## src/rtl/fsm_flujo_umbrales.sv

```systemverilog
// fsm_flujo_umbrales: global flow-control FSM with per-FIFO pause hysteresis.
// The FSM supervises NUM_FIFOS FIFOs. While it is in INIT it loads the low and
// high thresholds every cycle. In IDLE and ACTIVE each FIFO raises pause when its
// count reaches the high threshold, and drops pause when its count falls to the
// low threshold. A fifo_err pulse sends the FSM into ERROR, and ERROR is left
// only through reset.
// Optional: define FSM_WATCHDOG_EN to add a watchdog. It forces ERROR when pause
// has been held in ACTIVE for WDOG_CYCLES consecutive cycles.
module fsm_flujo_umbrales #(
  parameter int NUM_FIFOS   = 8,
  parameter int FIFO_DEPTH  = 16,
  parameter int CNT_W       = 5,
  parameter int WDOG_CYCLES = 64
) (
  input  logic                       clk,
  input  logic                       reset,
  input  logic                       init,
  input  logic [CNT_W-1:0]           umbral_bajo,
  input  logic [CNT_W-1:0]           umbral_alto,
  input  logic [NUM_FIFOS*CNT_W-1:0] fifo_count,
  input  logic [NUM_FIFOS-1:0]       empty_fifos,
  input  logic [NUM_FIFOS-1:0]       fifo_err,
  output logic [4:0]                 estado_actual,
  output logic [4:0]                 sig_estado,
  output logic [CNT_W-1:0]           bajo_out,
  output logic [CNT_W-1:0]           alto_out,
  output logic [NUM_FIFOS-1:0]       pause,
  output logic                       active_out,
  output logic                       idle_out,
  output logic                       error_out,
  output logic                       cfg_err
);

  localparam logic [4:0] S_RESET  = 5'b00001;
  localparam logic [4:0] S_INIT   = 5'b00010;
  localparam logic [4:0] S_IDLE   = 5'b00100;
  localparam logic [4:0] S_ACTIVE = 5'b01000;
  localparam logic [4:0] S_ERROR  = 5'b10000;
  localparam logic [CNT_W-1:0] DEPTH_C = CNT_W'(FIFO_DEPTH);

  // Reject parameter sets the comparators or the watchdog cannot represent
  if (CNT_W < $clog2(FIFO_DEPTH + 1) || WDOG_CYCLES < 2) begin : g_bad_param
    $error("fsm_flujo_umbrales: CNT_W too narrow for FIFO_DEPTH or WDOG_CYCLES < 2");
  end

  logic [4:0]           state_q, state_d;
  logic [CNT_W-1:0]     bajo_q, alto_q;
  logic [NUM_FIFOS-1:0] pause_q, pause_d, hyst;
  logic                 active_q, idle_q, error_q, cfg_err_q;
  logic                 cfg_ok, all_empty, any_err, wdog_hit;

  // The thresholds being loaded are checked directly, so INIT can be left on
  // the same edge that captures a valid pair.
  assign cfg_ok    = (umbral_bajo < umbral_alto) && (umbral_alto <= DEPTH_C);
  assign all_empty = &empty_fifos;
  assign any_err   = |fifo_err;

  // Per-lane hysteresis. Set has priority, but it cannot conflict with clear
  // because the thresholds are valid (bajo < alto).
  for (genvar i = 0; i < NUM_FIFOS; i++) begin : g_lane
    logic [CNT_W-1:0] cnt;
    assign cnt     = fifo_count[i*CNT_W +: CNT_W];
    assign hyst[i] = (cnt >= alto_q) ? 1'b1 :
                     (cnt <= bajo_q) ? 1'b0 : pause_q[i];
  end

`ifdef FSM_WATCHDOG_EN
  localparam int WD_W = (WDOG_CYCLES > 2) ? $clog2(WDOG_CYCLES) : 1;
  logic [WD_W-1:0] wd_q, wd_d;

  assign wdog_hit = (state_q == S_ACTIVE) && (|pause_q) &&
                    (wd_q == WD_W'(WDOG_CYCLES - 1));

  // The counter advances only while ACTIVE holds pause and stays ACTIVE
  always_comb begin
    wd_d = '0;
    if (state_q == S_ACTIVE && (|pause_q) && state_d == S_ACTIVE)
      wd_d = wd_q + 1'b1;
  end

  // Watchdog counter register
  always_ff @(posedge clk or posedge reset) begin
    if (reset) wd_q <= '0;
    else       wd_q <= wd_d;
  end
`else
  assign wdog_hit = 1'b0;
`endif

  // Next-state logic. Priority order: error, then init, then empty-based moves.
  always_comb begin
    state_d = state_q;
    case (state_q)
      S_RESET: state_d = S_INIT;
      S_INIT: begin
        if (any_err)              state_d = S_ERROR;
        else if (!init && cfg_ok) state_d = all_empty ? S_IDLE : S_ACTIVE;
      end
      S_IDLE, S_ACTIVE: begin
        if (any_err || wdog_hit)  state_d = S_ERROR;
        else if (init)            state_d = S_INIT;
        else                      state_d = all_empty ? S_IDLE : S_ACTIVE;
      end
      S_ERROR: state_d = S_ERROR;
      default: state_d = S_RESET;
    endcase
  end

  // Pause update rules:
  // - forced to all ones when entering or staying in ERROR;
  // - cleared on entry to INIT;
  // - updated by hysteresis only while running (IDLE or ACTIVE).
  always_comb begin
    pause_d = pause_q;
    if (state_d == S_ERROR)                              pause_d = '1;
    else if (state_d == S_INIT)                          pause_d = '0;
    else if (state_q == S_IDLE || state_q == S_ACTIVE)   pause_d = hyst;
  end

  // State, thresholds, pause and flag registers. The flags are decoded from
  // the next state, so they line up with estado_actual.
  always_ff @(posedge clk or posedge reset) begin
    if (reset) begin
      state_q   <= S_RESET;
      bajo_q    <= '0;
      alto_q    <= '0;
      pause_q   <= '0;
      active_q  <= 1'b0;
      idle_q    <= 1'b0;
      error_q   <= 1'b0;
      cfg_err_q <= 1'b0;
    end else begin
      state_q  <= state_d;
      pause_q  <= pause_d;
      active_q <= (state_d == S_ACTIVE);
      idle_q   <= (state_d == S_IDLE);
      error_q  <= (state_d == S_ERROR);
      if (state_q == S_INIT) begin
        bajo_q    <= umbral_bajo;
        alto_q    <= umbral_alto;
        cfg_err_q <= !cfg_ok;
      end
    end
  end

  assign estado_actual = state_q;
  assign sig_estado    = state_d;
  assign bajo_out      = bajo_q;
  assign alto_out      = alto_q;
  assign pause         = pause_q;
  assign active_out    = active_q;
  assign idle_out      = idle_q;
  assign error_out     = error_q;
  assign cfg_err       = cfg_err_q;

endmodule

```

## config.mk

```make
export PLATFORM = asap7
export DESIGN_NAME = fsm_flujo_umbrales
export DESIGN_NICKNAME = d
export VERILOG_FILES = /design/src/rtl/fsm_flujo_umbrales.sv
export SDC_FILE = /design/constraint.sdc
export NUM_CORES = 1
export LEC_CHECK = 0
export BUFFER_PORTS_ARGS = -buffer_cell BUFx2_ASAP7_75t_R
export CAP_MARGIN = 20
export CORE_UTILIZATION = 40
export CORNER = TC
export CTS_BUF_LIST = BUFx8_ASAP7_75t_R
export DETAILED_ROUTE_END_ITERATION = 8
export GPL_TIMING_DRIVEN = 0
export PLACE_DENSITY = 0.68
export REMOVE_ABC_BUFFERS = 1
export SETUP_SLACK_MARGIN = 20.0
export SYNTH_ARGS = -nofsm -noshare
export SYNTH_HDL_FRONTEND = slang
export SYNTH_SLANG_ARGS = --single-unit
export TNS_END_PERCENT = 20
```

## constraint.sdc

```tcl
# times in ps, capacitances in fF
create_clock -name clk -period 552 [get_ports clk]
set_clock_uncertainty 20 [all_clocks]
set_input_delay 110.4 -clock clk [delete_from_list [all_inputs] [get_ports clk]]
set_output_delay 110.4 -clock clk [all_outputs]
set_load 1 [all_outputs]
```

==> flow_summary_export.csv, run 1 <==
group,metric,value,unit
synth,syn-instance-count,268,
clock_network,cts.sinks,24,
synth,synthTopCellsByCount,"34 x INVx1, 30 x MAJx2, 28 x AO21x1, 24 x DFFASRHQNx1, 19 x OA21x2",
synth,synth_top_area_share,26.98,%
grt,grt_pass1_vias,2817,
timing,final_max_slew_viol_count,0,
clock_network,cts.clk_slew.worst_paths,18,ps
power_and_ir_drop,pwr-share-seq,32.5,%
clock_network,cts_tree,"built",
timing,finalCritPeriodShare,89.59,%
clock_network,htree_levels,1,
finish,diodes,0,
timing,tightest_slew,208.3,ps
timing,rsz0062_at_grt,"no",
finish,final_layout_size_suffix_gt1_share,54.11,%
synth,synth-simple-area-share,16.77,%
critical_path,worst-path-max-fanout,17,
drt,vias_per_cell,6.693,
power_and_ir_drop,power_switching,171.3,uW
synth,synthArstFlopShare,100.0,%
clock_network,clk_latency,46,ps
timing,hold_viol_final,0,
power_and_ir_drop,share_comb_of_total_power,59.0,%
timing,relSlewSlack,34.90,%
synth,ys_seq_elements,24,
grt,grt_start_max_net_pins,25,
power_and_ir_drop,sw_frac_of_total,39.89,%
finish,post-route-util,53.00,%
critical_path,crit_path_cell_trace,"AND3x1 -> AND3x2 -> OA21x2 -> AOI211x1 -> INVx1 -> BUFx2",
grt,grt_first_pass_wirelength,1.266,mm
floorplan,io_pins,101,
critical_path,end_kind,"primary output",
floorplan,core,81.31,sq um
critical_path,critPathMaxStageDelay,82,ps
clock_network,cts_setup_buffers,0,
min_path,hold_class,"flop to flop",
placement,io_buffers,100,
drt,num_vias,2965,
drt,first_pass_iters,4,
drt,routed-wl-m4,86,microns
critical_path,path_class,"flop to primary output",
synth,post_synth_fa_ha_maj_area_fraction,11.67,%
floorplan,rows,33,
grt,grt_use_total,7.796,%
power_and_ir_drop,clkPwrFrac,8.6,%
synth,synth_comb_area_leader,"compound AO/OA/AOI/OAI gates",
placement,globalplace.congestion,0.5459,
run_status,status,"finished, final reports clean",
drt,m2_length,278,microns
placement,hpwl,669.7,microns
floorplan,die_y,11.18,microns
flow_run,drv_cap,0,
synth,yosys.area.top_type,"DFFASRHQNx1",
clock_network,root_buffer,"BUFx8",
critical_path,cp_slowest_cell,"DFFASRHQNx1",
power_and_ir_drop,worst_ir_drop_vdd,2.621,mV
drt,wl_per_cell,1.831,microns
critical_path,arrival,364,ps
synth,synth_compound_area_share,34.59,%
synth,ys_types,33,
floorplan,start_util,41.47,%
synth,synthTopCellsByArea,"DFFASRHQNx1 27%, MAJx2 12%, AO21x1 7.3%",
synth,synthFlopType,"DFFASRHQNx1",
synth,synth.most_common_cell,"INVx1",
drt,drt_wl_total,811,microns
critical_path,critPathLaunchType,"flop",
timing,fmax,2.022,GHz
timing,setup_viol,0,
clock_network,cts_buffer_depth,2,
drt,first_iter_violations,63,
synth,netlist_area,33.72,sq um
floorplan,die-width,11.18,microns
floorplan,dieArea,125.0,sq um
power_and_ir_drop,power.internal,258.2,uW
power_and_ir_drop,powerDensity,9966,nW/um^2
power_and_ir_drop,power.total,429.5,uW
power_and_ir_drop,p_leak,0.03113,uW
drt,drc,0,
clock_network,numCtsBuffers,3,
drt,antenna_left,0,
drt,wl_m3,380,microns
timing,setup_tns,0,ps
grt,grt.overflow.total,0,
finish,areaGrowthSynthToFinish,27.80,%
clock_network,cts_hold_buf,0,
synth,syn_area_per_cell,0.1258,sq um
synth,synthXorXnorAreaFrac,0.9511,%
timing,period_needed,494.5,ps
synth,yosysWarningCount,1,
critical_path,critPathRequiredTime,422,ps
synth,ys_seq_area_share,26.98,%
finish,final_nets,447,
[worst max-delay path, delay by kind of cell (launching register included)]
kind            cells  cell delay, ps
buf+inv             2              53
flops               1              82
compound gates      2              86
simple gates        2              96
[final timing paths]
path / slack (ps) / from / end / cells after the start
min in group asynchronous: 91 / reset / pause[2]$_DFFE_PP0P_ / 2
worst max register to register: 198 / alto_out[2]$_DFFE_PP0P_ / pause[4]$_DFFE_PP0P_ / 6
worst min-delay path: 38 / cfg_err$_DFFE_PP0P_ / cfg_err$_DFFE_PP0P_ / 1
max in group asynchronous: 335 / reset / estado_actual[0]$_DFF_PP1_ / 2
worst max-delay path: 57 / estado_actual[3]$_DFF_PP0_ / sig_estado[1] / 6
worst min register to register: 38 / cfg_err$_DFFE_PP0P_ / cfg_err$_DFFE_PP0P_ / 1
[flip-flops by register name, summed over array words and instances (netlist names)]
name,cells
pause,8
alto_out,5
bajo_out,5
estado_actual,3
cfg_err,1
error_out,1
idle_out,1
[routing by layer]
metal  share of wire [%]  GRT usage (%)
M2                    34          16.28
M3                    47          15.09
M4                    11          2.825
M5                   8.1          4.080
M6                     0              0
M7                     0              0
[stage by stage]
stage	setup slack (ps)	cells	cell area, sq um	hold WS [ps]
after global routing	42.16	443	43.10	39.60
after floorplan	130.1	273	33.27	36.20
after detailed placement	78.39	439	42.49	39.37
after global placement	81.88	439	42.49	37.83
final	57.48	443	43.10	38.44
after CTS	25.90	443	43.08	38.94
[area by class of cell]
type,instances,area [sq um]
sequential,24,9.098
clock buffer,3,0.5249
timing repair buffer,100,7.290
tie,24,1.050
fill,504,38.21
multi-input combinational,190,21.59
clock inverter,1,0.07290
inverter,35,1.545
tap,66,1.925
[layout by cell type, fill, tap and decap left out, drive strengths merged, types with 9 or more instances in the layout]
master | Yosys | final
BUF | 18 | 103
INV | 35 | 36
MAJ | 30 | 30
AO21 | 28 | 28
DFFASRHQN | 24 | 24
TIEHI | 1 | 24
OA21 | 19 | 19
OR2 | 16 | 16
AND2 | 12 | 12
AOI211 | 11 | 11
AND3 | 11 | 11
NAND2 | 9 | 9
[what timing repair did]
| action | CTS | global route |
|---|---|---|
| endpoints found under the setup margin | 0 | 1 |
| resized for setup | 0 | 1 |
| endpoints found under the hold margin | 0 | 0 |
[power by group through the flow]
stage / clock (uW) / sequential, uW / combinational (uW)
CTS: 37.3 / 140 / 255
global route: 38.3 / 143 / 267
global placement: 0 / 141 / 253
floorplan: 0 / 131 / 195
finish: 36.7 / 139 / 253
detailed placement: 0 / 141 / 255
[logic make-up (layout without fill, tap and decap cells)]
logic type / Yosys count / in the layout
flip-flops: 24 / 24
other: 1 / 24
XOR/XNOR: 2 / 2
buffers and inverters: 53 / 139
adder cells (fa/ha/maj): 30 / 30
AND/OR/NAND/NOR: 63 / 63
AO/OA/AOI/OAI: 95 / 95
Power figures use the tool's default switching activity.
==> run 2: changes to the inputs <==
--- a/config.mk
+++ b/config.mk
@@ -9,7 +9,7 @@
 export CAP_MARGIN = 20
 export CORE_UTILIZATION = 40
 export CORNER = TC
-export CTS_BUF_LIST = BUFx8_ASAP7_75t_R
+export CTS_BUF_LIST = BUFx16f_ASAP7_75t_R
 export DETAILED_ROUTE_END_ITERATION = 8
 export GPL_TIMING_DRIVEN = 0
 export PLACE_DENSITY = 0.68
==> run 2 against run 1 <==
Cell area is 0.98% higher. Register-to-register slack got worse by 9 ps. Routed wire length is 0.12% lower. Largest power group unchanged. Cell count unchanged. Clock-buffer cell count unchanged. Combinational power about the same. Critical path type unchanged.
==> flow_summary_export.csv, run 2 (synthesized netlist as in run 1, its figures left out) <==
group,metric,value,unit
run_status,status,"finished, final reports clean",
drt,num_vias,2961,
timing,period_needed,513.8,ps
finish,final_nets,447,
floorplan,die-width,11.18,microns
grt,grt_start_max_net_pins,25,
timing,hold_viol_final,0,
drt,wl_m3,378,microns
grt,grt_pass1_vias,2819,
clock_network,cts_hold_buf,0,
clock_network,cts_buffer_depth,2,
critical_path,crit_path_cell_trace,"AND3x1 -> AND3x1 -> OA21x2 -> AOI211x1 -> INVx1 -> BUFx2",
floorplan,rows,33,
clock_network,clk_latency,37,ps
grt,grt.overflow.total,0,
drt,drt_wl_total,810,microns
critical_path,path_class,"flop to primary output",
floorplan,die_y,11.18,microns
timing,rsz0062_at_grt,"no",
finish,largest_reg_flops,8,
floorplan,io_pins,101,
clock_network,cts.clk_slew.worst_paths,11,ps
critical_path,cp_common_cell,"AND3x1",
critical_path,critPathMaxStageDelay,80,ps
drt,antenna_left,0,
placement,io_buffers,100,
finish,fin_cells,443,
clock_network,cts_setup_buffers,0,
finish,mostFrequentLayoutCell,"BUFx2",
drt,first_pass_iters,4,
drt,wl_per_cell,1.828,microns
floorplan,core,81.31,sq um
critical_path,worst-path-max-fanout,17,
finish,final_layout_size_suffix_gt1_share,53.85,%
critical_path,cp.depth,6,
placement,hpwl,669.7,microns
min_path,hold_class,"flop to flop",
placement,place_inst,439,
grt,grt_use_total,7.802,%
timing,final_max_slew_viol_count,0,
critical_path,critPathLaunchType,"flop",
drt,first_iter_violations,58,
drt,routed-wl-m4,79,microns
min_path,hold_depth,1,
floorplan,start_util,41.47,%
critical_path,arrival,383,ps
timing,finalCritPeriodShare,93.08,%
timing,tightest_slew,207.0,ps
timing,relSlewSlack,35.32,%
power_and_ir_drop,powerDensity,10380,nW/um^2
clock_network,root_buffer,"BUFx16f",
placement,placed_area,42.49,sq um
finish,diodes,0,
timing,setup_tns,0,ps
flow_run,drv_cap,0,
power_and_ir_drop,p_leak,0.03191,uW
critical_path,critPathRequiredTime,422,ps
power_and_ir_drop,worst_ir_drop_vdd,2.966,mV
clock_network,cts_resized,0,
finish,areaGrowthSynthToFinish,29.05,%
clock_network,numCtsBuffers,3,
floorplan,dieArea,125.0,sq um
critical_path,end_kind,"primary output",
drt,topRoutingLayerUsed,"M5",
clock_network,cts_tree,"built",
finish,post-route-util,53.52,%
finish,fin_area,43.52,sq um
drt,m2_length,285,microns
critical_path,cp_slowest_cell,"AND3x1",
timing,setup_viol,0,
placement,globalplace.congestion,0.5459,
timing,fmax,1.946,GHz
critical_path,crit_buf_inv,2,
finish,final_cell_mix,"100 x BUFx2, 34 x INVx1, 30 x MAJx2, 28 x AO21x1",
drt,vias_per_cell,6.684,
drt,drc,0,
critical_path,rr_worst_depth,5,
grt,grt_first_pass_wirelength,1.265,mm
timing,fin_hold_ws,38.59,ps
clock_network,htree_levels,1,
critical_path,cp_top_family,"simple AND/OR/NAND/NOR gates",
clock_network,cts.sinks,24,
## run 2: changes by cell type in the layout (fill, tap and decap cells not counted)
cell,change
BUFx16f,+3
BUFx8,-3
AND3x1,+1
AND3x2,-1
## run 2: per-stage QoR
stage	worst slack (ps)	power, uW
floorplan	130.1	325.1
global placement	81.88	393.2
detailed placement	78.39	396.2
CTS	36.78	454.6
global route	21.61	471.0
finish	38.20	451.9
## run 2: area by class of cell
| class | instances | area (sq um) |
|---|---|---|
| Tap cell | 66 | 1.925 |
| Timing Repair Buffer | 100 | 7.290 |
| Multi-Input combinational cell | 190 | 21.58 |
| Inverter | 35 | 1.545 |
| Tie cell | 24 | 1.050 |
| Fill cell | 507 | 37.79 |
| Clock buffer | 3 | 0.9623 |
| Sequential cell | 24 | 9.098 |
| Clock inverter | 1 | 0.07290 |
## run 2: where the power goes
group	internal, uW	switching (uW)
logic	151	102
clock network	38.4	20.0
registers	88.0	51.8
total	278	174
## run 2: worst paths after layout
check | start | end | slack, ps
min in group asynchronous | reset | pause[2]$_DFFE_PP0P_ | 100
max in group asynchronous | reset | estado_actual[0]$_DFF_PP1_ | 325
min reg2reg | cfg_err$_DFFE_PP0P_ | cfg_err$_DFFE_PP0P_ | 39
max reg2reg | estado_actual[3]$_DFF_PP0_ | estado_actual[1]$_DFF_PP0_ | 189
max | estado_actual[3]$_DFF_PP0_ | sig_estado[1] | 38
min | cfg_err$_DFFE_PP0P_ | cfg_err$_DFFE_PP0P_ | 39
## run 2: per-layer routing
| layer | track usage (%) | vias up |
|---|---|---|
| M7 | 0 | - |
| M6 | 0 | 0 |
| M5 | 4.181 | 0 |
| M4 | 2.825 | 67 |
| M3 | 15.06 | 205 |
| M2 | 16.25 | 1520 |
| M1 | - | 1169 |
==> run 3: changes to the inputs <==
--- a/config.mk
+++ b/config.mk
@@ -6,13 +6,11 @@
 export NUM_CORES = 1
 export LEC_CHECK = 0
 export BUFFER_PORTS_ARGS = -buffer_cell BUFx2_ASAP7_75t_R
-export CAP_MARGIN = 20
-export CORE_UTILIZATION = 40
+export CORE_UTILIZATION = 25
 export CORNER = TC
 export CTS_BUF_LIST = BUFx16f_ASAP7_75t_R
 export DETAILED_ROUTE_END_ITERATION = 8
 export GPL_TIMING_DRIVEN = 0
-export PLACE_DENSITY = 0.68
 export REMOVE_ABC_BUFFERS = 1
 export SETUP_SLACK_MARGIN = 20.0
 export SYNTH_ARGS = -nofsm -noshare
==> constraint.sdc (replaced) <==
# times in ps, capacitances in fF
create_clock -name clk -period 552 [get_ports clk]
set_clock_uncertainty 20 [all_clocks]
set_input_delay 55.2 -clock clk [delete_from_list [all_inputs] [get_ports clk]]
set_output_delay 55.2 -clock clk [all_outputs]
set_load 1 [all_outputs]
==> run 3 against run 2 <==
Sequential share of layout area decreased by 0.25 points. First-iteration DRC count increased by 12%. Via count increased by 3.5%. Worst setup slack improved by 50 ps. Flip-flop and latch count unchanged. Cell area increased by 1.2%. Register-to-register slack got worse by 6 ps. Die area increased by 48%. Critical path type unchanged. Sequential power about the same. Cell count increased by 4.1%.
==> flow_summary_export.csv, run 3 (synthesized netlist as in run 1, its figures left out) <==
group,metric,value,unit
clock_network,numCtsBuffers,3,
clock_network,cts_tree,"built",
grt,grt.overflow.total,0,
clock_network,clk_latency,38,ps
clock_network,cts.clk_slew.worst_paths,13,ps
flow_run,drv_cap,0,
power_and_ir_drop,powerDensity,10360,nW/um^2
floorplan,start_util,25.73,%
critical_path,critPathMaxStageDelay,80,ps
min_path,hold_depth,4,
drt,drt_wl_total,937,microns
drt,antenna_left,0,
critical_path,rr_worst_depth,5,
finish,mostFrequentLayoutCell,"BUFx2",
timing,period_needed,463.9,ps
power_and_ir_drop,p_leak,0.03191,uW
clock_network,cts_setup_buffers,0,
drt,num_vias,3064,
timing,fmax,2.156,GHz
grt,grt_pass1_vias,2929,
clock_network,htree_levels,1,
critical_path,path_class,"flop to primary output",
grt,grt_first_pass_wirelength,1.439,mm
min_path,hold_class,"primary input to flop",
clock_network,root_buffer,"BUFx16f",
timing,finalCritPeriodShare,84.04,%
critical_path,cp_slowest_cell,"DFFASRHQNx1",
finish,diodes,0,
placement,hpwl,757.5,microns
clock_network,cts.sinks,24,
finish,fin_area,44.05,sq um
floorplan,rows,42,
clock_network,cts_buffer_depth,2,
drt,first_iter_violations,65,
timing,final_max_slew_viol_count,0,
grt,grt_start_max_net_pins,25,
placement,io_buffers,100,
drt,first_pass_iters,2,
finish,largest_reg_flops,8,
timing,setup_ws,88.09,ps
timing,relSlewSlack,31.82,%
clock_network,cts_hold_buf,0,
floorplan,die_y,13.61,microns
critical_path,critPathRequiredTime,477,ps
critical_path,crit_buf_inv,2,
finish,areaGrowthSynthToFinish,30.61,%
placement,pre_cts_slack,128.1,ps
drt,drc,0,
critical_path,arrival,389,ps
drt,vias_per_cell,6.646,
floorplan,io_pins,101,
floorplan,core,131.0,sq um
critical_path,cp_common_cell,"AND3x1",
finish,post-route-util,33.61,%
finish,final_nets,447,
timing,tightest_slew,218.2,ps
floorplan,die-width,13.61,microns
placement,globalplace.congestion,0.5518,
placement,placed_area,43.01,sq um
timing,setup_tns,0,ps
critical_path,critPathLaunchType,"flop",
finish,final_layout_size_suffix_gt1_share,53.85,%
timing,hold_viol_final,0,
finish,final_cell_mix,"100 x BUFx2, 34 x INVx1, 30 x MAJx2, 28 x AO21x1",
critical_path,end_kind,"primary output",
timing,rsz0062_at_grt,"no",
floorplan,dieArea,185.3,sq um
power_and_ir_drop,worst_ir_drop_vdd,2.052,mV
run_status,status,"finished, final reports clean",
critical_path,cp.depth,6,
critical_path,cp_top_family,"simple AND/OR/NAND/NOR gates",
grt,grt_use_total,6.176,%
drt,wl_per_cell,2.033,microns
critical_path,crit_path_cell_trace,"AND3x1 -> AND3x1 -> OA21x2 -> AOI211x1 -> INVx1 -> BUFx2",
clock_network,cts_resized,0,
critical_path,worst-path-max-fanout,17,
timing,setup_viol,0,
[run 3: layer usage]
layer | share of wire [%] | track usage, % | up-vias | wire length (microns)
M1 | - | - | 1169 | -
M2 | 37 | 12.59 | 1646 | 345
M3 | 45 | 12.10 | 181 | 421
M4 | 10 | 2.515 | 68 | 95
M5 | 7.9 | 3.131 | 0 | 74
M6 | 0 | 0 | 0 | 0
M7 | 0 | 0 | - | 0
[run 3: through the flow]
stage | std cells | power [uW] | hold slack [ps]
final | 461 | 456.5 | 35.14
after global routing | 461 | 476.9 | 36.79
after CTS | 461 | 460.2 | 35.49
after detailed placement | 457 | 400.9 | 39.25
after global placement | 457 | 397.6 | 38.54
after floorplan | 273 | 325.1 | 36.20
[run 3: cell type report]
class                      instances  area (sq um)
multi-input combinational        190         21.58
sequential                        24         9.098
tap                               84         2.449
timing repair buffer             100         7.290
clock buffer                       3        0.9623
tie                               24         1.050
inverter                          35         1.545
clock inverter                     1       0.07290
fill                             656         87.00
[run 3: worst min-delay path: stages]
cell and delay (ps):
BUFx2 15, INVx1 11, NAND2x1 9, OA21x2 16
[run 3: worst paths after layout]
kind	from	end	slack (ps)
min in group asynchronous	reset	bajo_out[4]$_DFFE_PP0P_	52
worst min register to register	cfg_err$_DFFE_PP0P_	cfg_err$_DFFE_PP0P_	39
worst max register to register	estado_actual[3]$_DFF_PP0_	estado_actual[1]$_DFF_PP0_	182
worst min-delay path	umbral_bajo[0]	bajo_out[0]$_DFFE_PP0P_	35
max in group asynchronous	reset	estado_actual[0]$_DFF_PP1_	380
worst max-delay path	estado_actual[3]$_DFF_PP0_	sig_estado[1]	88
[run 3: report_power, final]
| group | internal, uW | leakage [uW] | switching, uW | total [uW] |
|---|---|---|---|---|
| registers | 88.0 | 0.00427 | 53.9 | 142 |
| logic | 151 | 0.0260 | 104 | 255 |
| clock network | 38.5 | 0.00161 | 20.8 | 59.3 |
